$ cat src/rtl/sipo_deser_if.sv
// Bus bundle for sipo_deser: serial input side, clear, and the parallel
// word handshake. Master drives the stimulus, slave is the deserializer.
interface sipo_deser_if #(
  parameter int unsigned WIDTH = 8
);
  localparam int unsigned CW = $clog2(WIDTH);

  logic             clear;
  logic             shift_en;
  logic             bit_in;
  logic             out_ready;
  logic [WIDTH-1:0] data_out;
  logic             out_valid;
  logic             overrun;
  logic [CW-1:0]    bit_cnt;

  modport master (
    output clear, shift_en, bit_in, out_ready,
    input  data_out, out_valid, overrun, bit_cnt
  );

  modport slave (
    input  clear, shift_en, bit_in, out_ready,
    output data_out, out_valid, overrun, bit_cnt
  );
endinterface

$ cat src/rtl/sipo_deser.sv
// Serial-to-parallel deserializer with frame bit counter, selectable bit order,
// holding register with valid/ready handshake and sticky overrun flag.
module sipo_deser #(
  parameter int unsigned WIDTH     = 8,
  parameter bit          LSB_FIRST = 1'b0
) (
  input logic         clk,
  input logic         rst_n,
  sipo_deser_if.slave bus
);

  localparam int unsigned CW   = $clog2(WIDTH);
  localparam logic [CW-1:0] LAST = CW'(WIDTH - 1);

  if (WIDTH < 4) begin : g_width_check
    $error("sipo_deser: WIDTH must be >= 4");
  end

  logic [WIDTH-1:0] shreg_q, shreg_d;
  logic [WIDTH-1:0] data_q,  data_d;
  logic [CW-1:0]    cnt_q,   cnt_d;
  logic             valid_q, valid_d;
  logic             ovr_q,   ovr_d;

  logic [WIDTH-1:0] shreg_nxt_c;
  logic             complete_c;
  logic             consume_c;

  // Shift direction is fixed at elaboration time.
  if (LSB_FIRST) begin : g_lsb_first
    assign shreg_nxt_c = {bus.bit_in, shreg_q[WIDTH-1:1]};
  end else begin : g_msb_first
    assign shreg_nxt_c = {shreg_q[WIDTH-2:0], bus.bit_in};
  end

  assign complete_c = bus.shift_en && (cnt_q == LAST);
  assign consume_c  = valid_q && bus.out_ready;

  // Next-state logic; clear outranks shifting and the handshake.
  always_comb begin
    shreg_d = shreg_q;
    data_d  = data_q;
    cnt_d   = cnt_q;
    valid_d = valid_q;
    ovr_d   = ovr_q;

    if (bus.clear) begin
      shreg_d = '0;
      cnt_d   = '0;
      valid_d = 1'b0;
      ovr_d   = 1'b0;
    end else begin
      if (bus.shift_en) begin
        shreg_d = shreg_nxt_c;
        cnt_d   = complete_c ? '0 : cnt_q + CW'(1);
      end

      if (complete_c) begin
        // A completed word is accepted only if the holding register is free
        // or is being drained at this very edge; otherwise it is dropped.
        if (!valid_q || consume_c) begin
          data_d  = shreg_nxt_c;
          valid_d = 1'b1;
        end else begin
          ovr_d   = 1'b1;
        end
      end else if (consume_c) begin
        valid_d = 1'b0;
      end
    end
  end

  // State register.
  always_ff @(posedge clk or negedge rst_n) begin
    if (!rst_n) begin
      shreg_q <= '0;
      data_q  <= '0;
      cnt_q   <= '0;
      valid_q <= 1'b0;
      ovr_q   <= 1'b0;
    end else begin
      shreg_q <= shreg_d;
      data_q  <= data_d;
      cnt_q   <= cnt_d;
      valid_q <= valid_d;
      ovr_q   <= ovr_d;
    end
  end

  assign bus.data_out  = data_q;
  assign bus.out_valid = valid_q;
  assign bus.overrun   = ovr_q;
  assign bus.bit_cnt   = cnt_q;

endmodule
$ cat src/flat_wrapper.sv
// flat-port wrapper written by rule: the top's interface ports become plain ports
module sipo_deser_flat 
#(
  parameter int unsigned WIDTH     = 8,
  parameter bit          LSB_FIRST = 1'b0
)
  (clk, rst_n, bus_clear, bus_shift_en, bus_bit_in, bus_out_ready, bus_data_out, bus_out_valid, bus_overrun, bus_bit_cnt);
  sipo_deser_if #(.WIDTH(WIDTH)) bus_i ();
  input logic clk;
  input logic rst_n;
  input wire logic [$bits(bus_i.clear)-1:0] bus_clear;
  input wire logic [$bits(bus_i.shift_en)-1:0] bus_shift_en;
  input wire logic [$bits(bus_i.bit_in)-1:0] bus_bit_in;
  input wire logic [$bits(bus_i.out_ready)-1:0] bus_out_ready;
  output wire logic [$bits(bus_i.data_out)-1:0] bus_data_out;
  output wire logic [$bits(bus_i.out_valid)-1:0] bus_out_valid;
  output wire logic [$bits(bus_i.overrun)-1:0] bus_overrun;
  output wire logic [$bits(bus_i.bit_cnt)-1:0] bus_bit_cnt;
  assign bus_i.clear = bus_clear;
  assign bus_i.shift_en = bus_shift_en;
  assign bus_i.bit_in = bus_bit_in;
  assign bus_i.out_ready = bus_out_ready;
  assign bus_data_out = bus_i.data_out;
  assign bus_out_valid = bus_i.out_valid;
  assign bus_overrun = bus_i.overrun;
  assign bus_bit_cnt = bus_i.bit_cnt;
  sipo_deser #(.WIDTH(WIDTH), .LSB_FIRST(LSB_FIRST)) u_core (.clk(clk), .rst_n(rst_n), .bus(bus_i));
endmodule
$ cat config.mk
export PLATFORM = ihp-sg13g2
export DESIGN_NAME = sipo_deser_flat
export DESIGN_NICKNAME = d
export VERILOG_FILES = /design/src/rtl/sipo_deser_if.sv /design/src/rtl/sipo_deser.sv /design/src/flat_wrapper.sv
export SDC_FILE = /design/constraint.sdc
export NUM_CORES = 1
export LEC_CHECK = 0
export BUFFER_PORTS_ARGS = -buffer_cell sg13g2_buf_2
export CAP_MARGIN = 25
export CORE_AREA = 18 18 81 84
export CTS_CLUSTER_DIAMETER = 30
export DETAILED_ROUTE_END_ITERATION = 8
export DIE_AREA = 0 0 99 102
export PLACE_DENSITY = 0.73
export RECOVER_POWER = 50
export SYNTH_ARGS = -nofsm -noshare
export SYNTH_HDL_FRONTEND = slang
export SYNTH_SLANG_ARGS = --single-unit
export TNS_END_PERCENT = 30
$ cat constraint.sdc
create_clock -name clk -period 1.5 [get_ports clk]
set_input_delay 0.3 -clock clk [delete_from_list [all_inputs] [get_ports clk]]
set_output_delay 0.3 -clock clk [all_outputs]
set_load 0.01 [all_outputs]
==> results of run 1 <==
-- power by group --
part	total [W]	switching [W]	internal [W]
clock network	0.000166	0.0000998	0.0000661
registers	0.000733	0.00000549	0.000727
logic	0.0000351	0.0000197	0.0000154
-- cell families after synthesis --
kind of cell	count (synthesis)	synth area share
AO/OA/AOI/OAI	9	0.0544
XOR/XNOR	3	0.0290
multiplexers	8	0.0967
AND/OR/NAND/NOR	24	0.138
flip-flops	20	0.653
buffers and inverters	4	0.0290
-- layer usage --
| metal | vias to the layer above | part of all wire | track usage |
|---|---|---|---|
| Metal4 | 0 | 0.0037 | 0 |
| Metal3 | 4 | 0.47 | 0.0557 |
| Metal5 | - | 0 | 0 |
| Metal2 | 236 | 0.53 | 0.0874 |
| Metal1 | 293 | - | - |
-- cell usage in the layout, fill, tap and decap left out, types with 2 or more instances in the layout --
master,synthesis,routed
dfrbpq_1,20,20
nor2_1,3,3
buf_1,2,8
nand2b_1,8,8
nor2b_1,2,2
mux2_1,8,8
nand2_1,8,8
xor2_1,2,2
buf_2,0,21
a21oi_1,8,8
-- layout make-up --
class / count / area, um^2 / share of cell area
timing repair buffer: 24 / 203 / 0.119
multi-input combinational: 44 / 477 / 0.279
inverter: 1 / 5.44 / 0.00318
clock buffer: 5 / 45.4 / 0.0265
sequential: 20 / 980 / 0.573
-- state kept, by name, summed over array words and instances, names as in the netlist --
name	cells
u_core.bus.data_out	8
u_core.shreg_q	7
u_core.bus.overrun	1
u_core.bus.bit_cnt	3
u_core.bus.out_valid	1
-- metrics by stage --
step / instances / utilization / cell area (um^2) / worst slack, ns
after global routing: 94 / 0.427 / 1710 / 0.265
after detailed placement: 89 / 0.416 / 1670 / 0.235
after CTS: 94 / 0.428 / 1710 / 0.377
after global placement: 89 / 0.416 / 1670 / 0.268
final: 94 / 0.427 / 1710 / 0.393
after floorplan: 68 / - / 1500 / 0.341
-- critical path: cells and delay by family (launching register included) --
| kind | cells | cell delay, ns |
|---|---|---|
| simple gates | 2 | 0.33 |
| buf+inv | 1 | 0.22 |
| mux | 1 | 0.21 |
| flops | 1 | 0.24 |
-- worst max path at each step --
stage	startpoint	to	cells past startpoint
2_1_floorplan	bus_shift_en	u_core.bus.data_out[0]	4
3_3_place_gp	bus_shift_en	u_core.bus.data_out[0]	5
3_5_place_dp	bus_shift_en	u_core.bus.data_out[0]	5
4_1_cts	u_core.bus.bit_cnt[0]	u_core.bus.data_out[2]	4
5_1_grt	u_core.bus.bit_cnt[0]	u_core.bus.data_out[3]	4
6_report	u_core.bus.bit_cnt[0]	u_core.bus.data_out[2]	4
==> impl_metrics.csv, run 1 <==
group,metric,value,unit
grt,grt_max_degree,9,
grt,grt_antenna_before_repair,0,
worst_setup_path,crit_slowest_cell,"dfrbpq_1",
timing,hold_viol,0,
worst_setup_path,end_kind,"flip-flop",
grt,grt_pass1_vias,589,
worst_setup_path,cp_max_fo,8,
worst_setup_path,r2r_cells,4,
hold_path,min-delay-start,"bus_clear",
grt,grt_pass1_wl,3.67,mm
synthesis,avgSynthCellArea,22.1,um^2
timing,whs,0.274,ns
timing,finalSetupTns,0,ns
clocking,cts_setup_buffers,0,
timing,finalCritPeriodShare,0.738,
synthesis,synthTopCellsByArea,"dfrbpq_1 65%, mux2_1 9.7%, a21oi_1 4.8%",
grt,gr-total-overflow,0,
worst_setup_path,crit_arrival,1.18,ns
worst_setup_path,crit_chain,"nand4_1 > nor3_2 > buf_1 > mux2_1",
synthesis,syn_inst,68,
worst_setup_path,cp.required,1.57,ns
clocking,h-tree-depth,2,
synthesis,seq_area_frac_synth,0.653,
grt,track_usage,0.0350,
die,die_h,102,um
timing,slew_headroom,0.914,
pwr,p_leak,151,nW
synthesis,synth_cell_type_count,16,
die,initial_utilization,0.374,
synthesis,synth_top_area_cell,"dfrbpq_1",
place,routabilityCongestion,0.520,
die,std_cell_rows,17,
finish,area_growth,14.0,%
worst_setup_path,critPathMaxStageDelay,0.24,ns
clocking,clock-root-buffer,"buf_2",
route,via_per_inst,5.67,
finish,fillers,245,
worst_setup_path,crit_type,"flip-flop to flip-flop",
finish,nets,102,
worst_setup_path,r2r_slack,0.39,ns
synthesis,synth_top_area_frac,0.653,
synthesis,ys_seq_elements,20,
clocking,clock_path_buffers,2,
die,num_io_pins,19,
die,coreArea,4010,um^2
route,routed-via-count,533,
synthesis,synth_warnings,1,
timing,clock.fmax,904,MHz
route,wl_per_cell,23.1,um
pwr,power_density,546,nW/um^2
hold_path,hp-class,"input pin to flip-flop",
clocking,cts_tree,"built",
route,drc,0,
timing,worst_slew_pin_slew,0.216,ns
timing,rsz0062_at_grt,"no",
clocking,clk_latency,0.19,ns
route,route.metal4.wl,8,um
clocking,hold_buffers,0,
timing,fin_skew,0.00450,ns
die,fp.dieW,99,um
die,die_area,10100,um^2
finish,antennaDiodeCount,0,
synthesis,synth.most_common_cell,"dfrbpq_1",
route,wl_metal2,1.14,mm
synthesis,synth_area,1500,um^2
die,n_tap_cell,0,
clocking,cts_sinks,20,
route,final_antenna_net_count,0,
route,firstDrtPassIters,2,
worst_setup_path,r2r-end,"u_core.bus.data_out[2]",
synthesis,synthTopCellsByCount,"20 x dfrbpq_1, 8 x a21oi_1, 8 x mux2_1, 8 x nand2_1, 8 x nand2b_1",
hold_path,holdPathStages,2,
clocking,ctsResizeCount,0,
hold_path,hold_end,"u_core.bus.bit_cnt[0]",
clocking,path_clk_slew,0.06,ns
timing,fin_crit,1.11,ns
finish,drive_gt1_frac,0.234,
place,port_buffers,18,
job,cap_violations,0,
route,dr_wl_metal3,1.02,mm
worst_setup_path,start_kind,"flip-flop",
timing,drv_fanout,0,
pwr,total_power,0.000934,W
worst_setup_path,timing.rr.start,"u_core.bus.bit_cnt[0]",
pwr,ir_drop,2080,uV
synthesis,syn-num-nets,74,
synthesis,synthFlopType,"dfrbpq_1",
route,wl,2.17,mm
clocking,cts_buffers,5,
outcome,status,"finished clean",
timing,finalSetupViolCount,0,
route,drtIter0Drc,32,
place,hpwlAfterDp,1.68,mm
timing,slew_viol_final,0,
(Power assumes the default switching activity.)
==> inputs of run 2 (changes only) <==
==> constraint.sdc (replaced) <==
create_clock -name clk -period 1.1 [get_ports clk]
set_input_delay 0.22 -clock clk [delete_from_list [all_inputs] [get_ports clk]]
set_output_delay 0.22 -clock clk [all_outputs]
set_load 0.01 [all_outputs]
==> impl_metrics.csv, run 2 (synthesis gave the netlist of run 1 again) <==
group,metric,value,unit
route,drtIter0Drc,43,
die,num_io_pins,19,
place,hpwlAfterDp,1.65,mm
route,wl_metal2,1.15,mm
timing,slew_headroom,0.912,
pwr,p_switching,0.000180,W
timing,fin_skew,0.00619,ns
pwr,p_int,0.00110,W
grt,grt_antenna_before_repair,0,
clocking,hold_buffers,0,
route,firstDrtPassIters,4,
route,top_layer,"Metal4",
grt,grt_pass1_vias,603,
clocking,cts_setup_buffers,0,
clocking,clock-root-buffer,"buf_2",
timing,slew_viol_final,0,
die,initial_utilization,0.374,
finish,final_cell_mix,"21 x buf_2, 20 x dfrbpq_1",
clocking,ctsResizeCount,0,
worst_setup_path,crit_type,"flip-flop to flip-flop",
worst_setup_path,cp_max_fo,8,
clocking,cts_tree,"built",
grt,gr-total-overflow,0,
route,final_antenna_net_count,0,
pwr,pwr-share-comb,0.037,
pwr,p_leak,149,nW
route,dr_wl_metal3,1.02,mm
pwr,power_frac_seq,0.778,
finish,final_common_cell,"buf_2",
finish,nets,103,
die,die_area,10100,um^2
finish,area_growth,15.0,%
worst_setup_path,start_kind,"flip-flop",
worst_setup_path,cp.required,1.17,ns
timing,hold_viol,0,
die,coreArea,4010,um^2
finish,final_cell_count_no_fill,95,
clocking,clk_latency,0.19,ns
route,routed-via-count,540,
finish,largest_reg_flops,8,
timing,clock.fmax,1060,MHz
pwr,p_sw_frac,0.140,
die,n_tap_cell,0,
place,port_buffers,18,
finish,antennaDiodeCount,0,
timing,drv_fanout,0,
timing,finalSetupTns,0,ns
die,std_cell_rows,17,
timing,worst_slew_pin_slew,0.220,ns
outcome,status,"finished clean",
route,wl_per_cell,22.9,um
finish,drive_gt1_frac,0.242,
grt,grt_max_degree,9,
route,via_per_inst,5.68,
die,fp.dieW,99,um
pwr,total_power,0.00128,W
route,wl,2.18,mm
timing,rsz0062_at_grt,"no",
pwr,power_density,743,nW/um^2
place,placed_cells,90,
timing,finalCritPeriodShare,0.856,
pwr,ir_drop,2410,uV
place,routabilityCongestion,0.518,
timing,finalSetupViolCount,0,
worst_setup_path,crit_arrival,1.01,ns
timing,whs,0.192,ns
grt,grt_pass1_wl,3.70,mm
clocking,cts_sinks,20,
clocking,clock_path_buffers,2,
clocking,cts_buffers,5,
clocking,h-tree-depth,2,
route,route.metal4.wl,13,um
route,drc,0,
timing,fin_crit,0.942,ns
pwr,p_clk_frac,0.184,
hold_path,hp-class,"input pin to flip-flop",
die,die_h,102,um
grt,track_usage,0.0356,
job,cap_violations,0,
worst_setup_path,end_kind,"flip-flop",
clocking,path_clk_slew,0.06,ns
[run 2: cell count changes in the layout (fill, tap and decap cells not counted)]
cell   before  now
buf_4       0    1
[run 2: layout make-up]
| cell class | instances | area [um^2] |
|---|---|---|
| inverter | 1 | 5.44 |
| timing repair buffer | 25 | 218 |
| multi-input combinational | 44 | 477 |
| clock buffer | 5 | 45.4 |
| sequential | 20 | 980 |
| fill | 246 | 2280 |
[run 2: metal layers]
metal   track usage  vias to the layer above
Metal5            0                        -
Metal4            0                        0
Metal3       0.0598                        5
Metal2       0.0846                      240
Metal1            -                      295
[run 2: final timing paths]
path | slack [ns] | cells past startpoint | end | from
min in group asynchronous | 0.34 | 1 | u_core.bus.overrun | rst_n
min | 0.19 | 2 | u_core.bus.overrun | bus_clear
min reg2reg | 0.31 | 2 | u_core.shreg_q[6] | u_core.shreg_q[6]
max in group asynchronous | 0.47 | 2 | u_core.bus.data_out[3] | rst_n
max | 0.16 | 4 | u_core.bus.data_out[3] | u_core.bus.bit_cnt[0]
max reg2reg | 0.16 | 4 | u_core.bus.data_out[3] | u_core.bus.bit_cnt[0]
[run 2: critical path, cell delays in order (launching register included)]
cell and delay, ns:
dfrbpq_1 0.24, nand4_1 0.16, nor3_2 0.11, buf_4 0.14, mux2_1 0.16
[run 2: through the flow]
| step | area, um^2 | setup WS, ns | utilization |
|---|---|---|---|
| after floorplan | 1500 | 0.0212 | - |
| after global placement | 1690 | 0.104 | 0.420 |
| after detailed placement | 1690 | 0.0907 | 0.420 |
| after CTS | 1730 | 0.151 | 0.432 |
| after global routing | 1730 | 0.0541 | 0.430 |
| final | 1730 | 0.158 | 0.430 |
[run 2: power groups by stage]
| stage | combinational, W | sequential [W] | clock (W) |
|---|---|---|---|
| 2_1_floorplan | 0.0000240 | 0.00101 | 0 |
| 3_3_place_gp | 0.0000485 | 0.00101 | 0 |
| 3_5_place_dp | 0.0000502 | 0.00101 | 0 |
| 4_1_cts | 0.0000502 | 0.000998 | 0.000243 |
| 5_1_grt | 0.0000536 | 0.000997 | 0.000276 |
| 6_report | 0.0000481 | 0.000998 | 0.000236 |
==> inputs of run 3 (changes only) <==
--- a/config.mk
+++ b/config.mk
@@ -5,13 +5,14 @@
 export SDC_FILE = /design/constraint.sdc
 export NUM_CORES = 1
 export LEC_CHECK = 0
+export ABC_AREA = 1
 export BUFFER_PORTS_ARGS = -buffer_cell sg13g2_buf_2
 export CAP_MARGIN = 25
 export CORE_AREA = 18 18 81 84
 export CTS_CLUSTER_DIAMETER = 30
 export DETAILED_ROUTE_END_ITERATION = 8
 export DIE_AREA = 0 0 99 102
-export PLACE_DENSITY = 0.73
+export PLACE_DENSITY = 0.75
 export RECOVER_POWER = 50
 export SYNTH_ARGS = -nofsm -noshare
 export SYNTH_HDL_FRONTEND = slang
==> impl_metrics.csv, run 3 <==
group,metric,value,unit
finish,fin_area,1770,um^2
route,routed-via-count,601,
synthesis,synthTopCellsByArea,"dfrbpq_1 62%, nand3_1 8.7%, nand2_1 8.3%",
route,wl,2.24,mm
synthesis,synthFlopType,"dfrbpq_1",
synthesis,synth_top_area_frac,0.624,
timing,fin_crit,0.849,ns
timing,finalSetupViolCount,0,
die,initial_utilization,0.391,
worst_setup_path,start_kind,"flip-flop",
clocking,h-tree-depth,2,
pwr,p_leak,143,nW
timing,clock.fmax,1180,MHz
finish,area_growth,12.7,%
synthesis,seq_area_frac_synth,0.624,
route,drtIter0Drc,43,
finish,fillers,256,
synthesis,ys_seq_elements,20,
place,routabilityCongestion,0.455,
clocking,ctsResizeCount,0,
finish,final_core_util,0.441,
die,coreArea,4010,um^2
route,wl_per_cell,19.5,um
grt,grt_pass1_vias,628,
pwr,ir_drop,4160,uV
clocking,clk_latency,0.18,ns
timing,fin_skew,0.00504,ns
outcome,status,"finished clean",
die,die_h,102,um
pwr,power_density,713,nW/um^2
timing,rsz0062_at_grt,"no",
die,std_cell_rows,17,
finish,drive_gt1_frac,0.209,
finish,antennaDiodeCount,0,
finish,seqCellArea,980,um^2
grt,track_usage,0.0353,
clocking,hold_buffers,0,
route,firstDrtPassIters,3,
grt,grt_antenna_before_repair,0,
clocking,clock_path_buffers,2,
timing,slew_viol_final,0,
synthesis,synth_warnings,1,
clocking,cts_sinks,20,
die,n_tap_cell,0,
timing,hold_viol,0,
synthesis,synth_top_area_cell,"dfrbpq_1",
die,die_area,10100,um^2
synthesis,synthTopCellsByCount,"20 x dfrbpq_1, 18 x nand2_1, 15 x nand3_1, 11 x inv_1, 7 x o21ai_1",
job,cap_violations,0,
clocking,clock-root-buffer,"buf_2",
die,fp.dieW,99,um
timing,worst_slew_pin_slew,0.206,ns
worst_setup_path,end_kind,"flip-flop",
timing,slew_headroom,0.918,
worst_setup_path,cp_max_fo,7,
route,via_per_inst,5.23,
timing,finalSetupTns,0,ns
clocking,cts_tree,"built",
synthesis,synth_cell_type_count,14,
finish,largest_reg_flops,8,
finish,multi_input_area,474,um^2
timing,finalCritPeriodShare,0.772,
place,place_area,1740,um^2
route,drc,0,
clocking,path_clk_slew,0.06,ns
finish,nets,123,
worst_setup_path,cp.required,1.16,ns
worst_setup_path,crit_arrival,0.91,ns
place,hpwlAfterDp,1.79,mm
route,final_antenna_net_count,0,
grt,gr-total-overflow,0,
clocking,cts_setup_buffers,0,
hold_path,hp-class,"input pin to flip-flop",
die,num_io_pins,19,
synthesis,synth_area,1570,um^2
synthesis,avgSynthCellArea,17.6,um^2
synthesis,syn-num-nets,95,
place,port_buffers,18,
timing,drv_fanout,0,
synthesis,syn_inst,89,
grt,grt_pass1_wl,3.80,mm
worst_setup_path,crit_type,"flip-flop to flip-flop",
finish,final_cell_mix,"20 x buf_2, 20 x dfrbpq_1, 19 x nand2_1",
clocking,cts_buffers,5,
grt,grt_max_degree,9,
synthesis,synth.most_common_cell,"dfrbpq_1",
==> run 3: cell types whose count changed after synthesis, moves of 2 or more <==
cell      delta
inv_1       +10
o21ai_1      +6
nor3_1       +3
a21oi_1      -7
mux2_1       -8
nand2b_1     -8
nand3_1     +14
nor2_1       +2
buf_1        -2
nand2_2      +2
nand2_1     +10
xor2_1       -2
==> run 3: path summary, 6_finish.rpt <==
path,start,cells past startpoint,slack [ns],endpoint
hold / removal,bus_bit_in,3,0.22,u_core.shreg_q[0]
setup / recovery,u_core.bus.bit_cnt[0],5,0.25,u_core.bus.data_out[4]
min in group asynchronous,rst_n,1,0.33,u_core.bus.bit_cnt[0]
max in group asynchronous,rst_n,2,0.49,u_core.bus.data_out[2]
setup reg to reg,u_core.bus.bit_cnt[0],5,0.25,u_core.bus.data_out[4]
hold reg to reg,u_core.bus.data_out[5],2,0.29,u_core.bus.data_out[5]
==> run 3: kinds of logic (layout without fill, tap and decap cells) <==
kind of cell	count (synthesis)	in the layout	synth area share
buffers and inverters	13	39	0.0682
AO/OA/AOI/OAI	9	9	0.0555
flip-flops	20	20	0.624
AND/OR/NAND/NOR	47	47	0.252
==> run 3: metrics by stage <==
| step | hold slack, ns | power (W) | setup WS (ns) | cells |
|---|---|---|---|---|
| after floorplan | 0.273 | 0.00103 | 0.320 | 89 |
| final | 0.223 | 0.00126 | 0.251 | 115 |
| after global placement | 0.279 | 0.00106 | 0.225 | 110 |
| after CTS | 0.198 | 0.00127 | 0.284 | 115 |
| after global routing | 0.196 | 0.00130 | 0.173 | 115 |
| after detailed placement | 0.277 | 0.00106 | 0.212 | 110 |
==> run 3: final cells by class <==
type,count,share of cell area
flip-flops and latches,20,0.554
inverters,11,0.0338
clock buffers,5,0.0256
repair buffers,23,0.119
multi-input cells,56,0.268
==> run 3: metal layers <==
layer	track usage	up-vias	wire length, um
Metal1	-	354	-
Metal2	0.0940	245	1350
Metal3	0.0513	2	882
Metal4	0	0	1
Metal5	0	-	0
==> run 3: worst max-delay path: stages, from the launching register on <==
cell and delay (ns):
dfrbpq_1 0.21, nand2_1 0.10, nor2_2 0.17, buf_8 0.12, nand3_1 0.08, nand2_1 0.05
==> run 3: where the power goes <==
group          internal (W)  switching (W)
clock             0.0000901       0.000133
combinational     0.0000145      0.0000295
sequential         0.000990     0.00000486
total               0.00109       0.000168
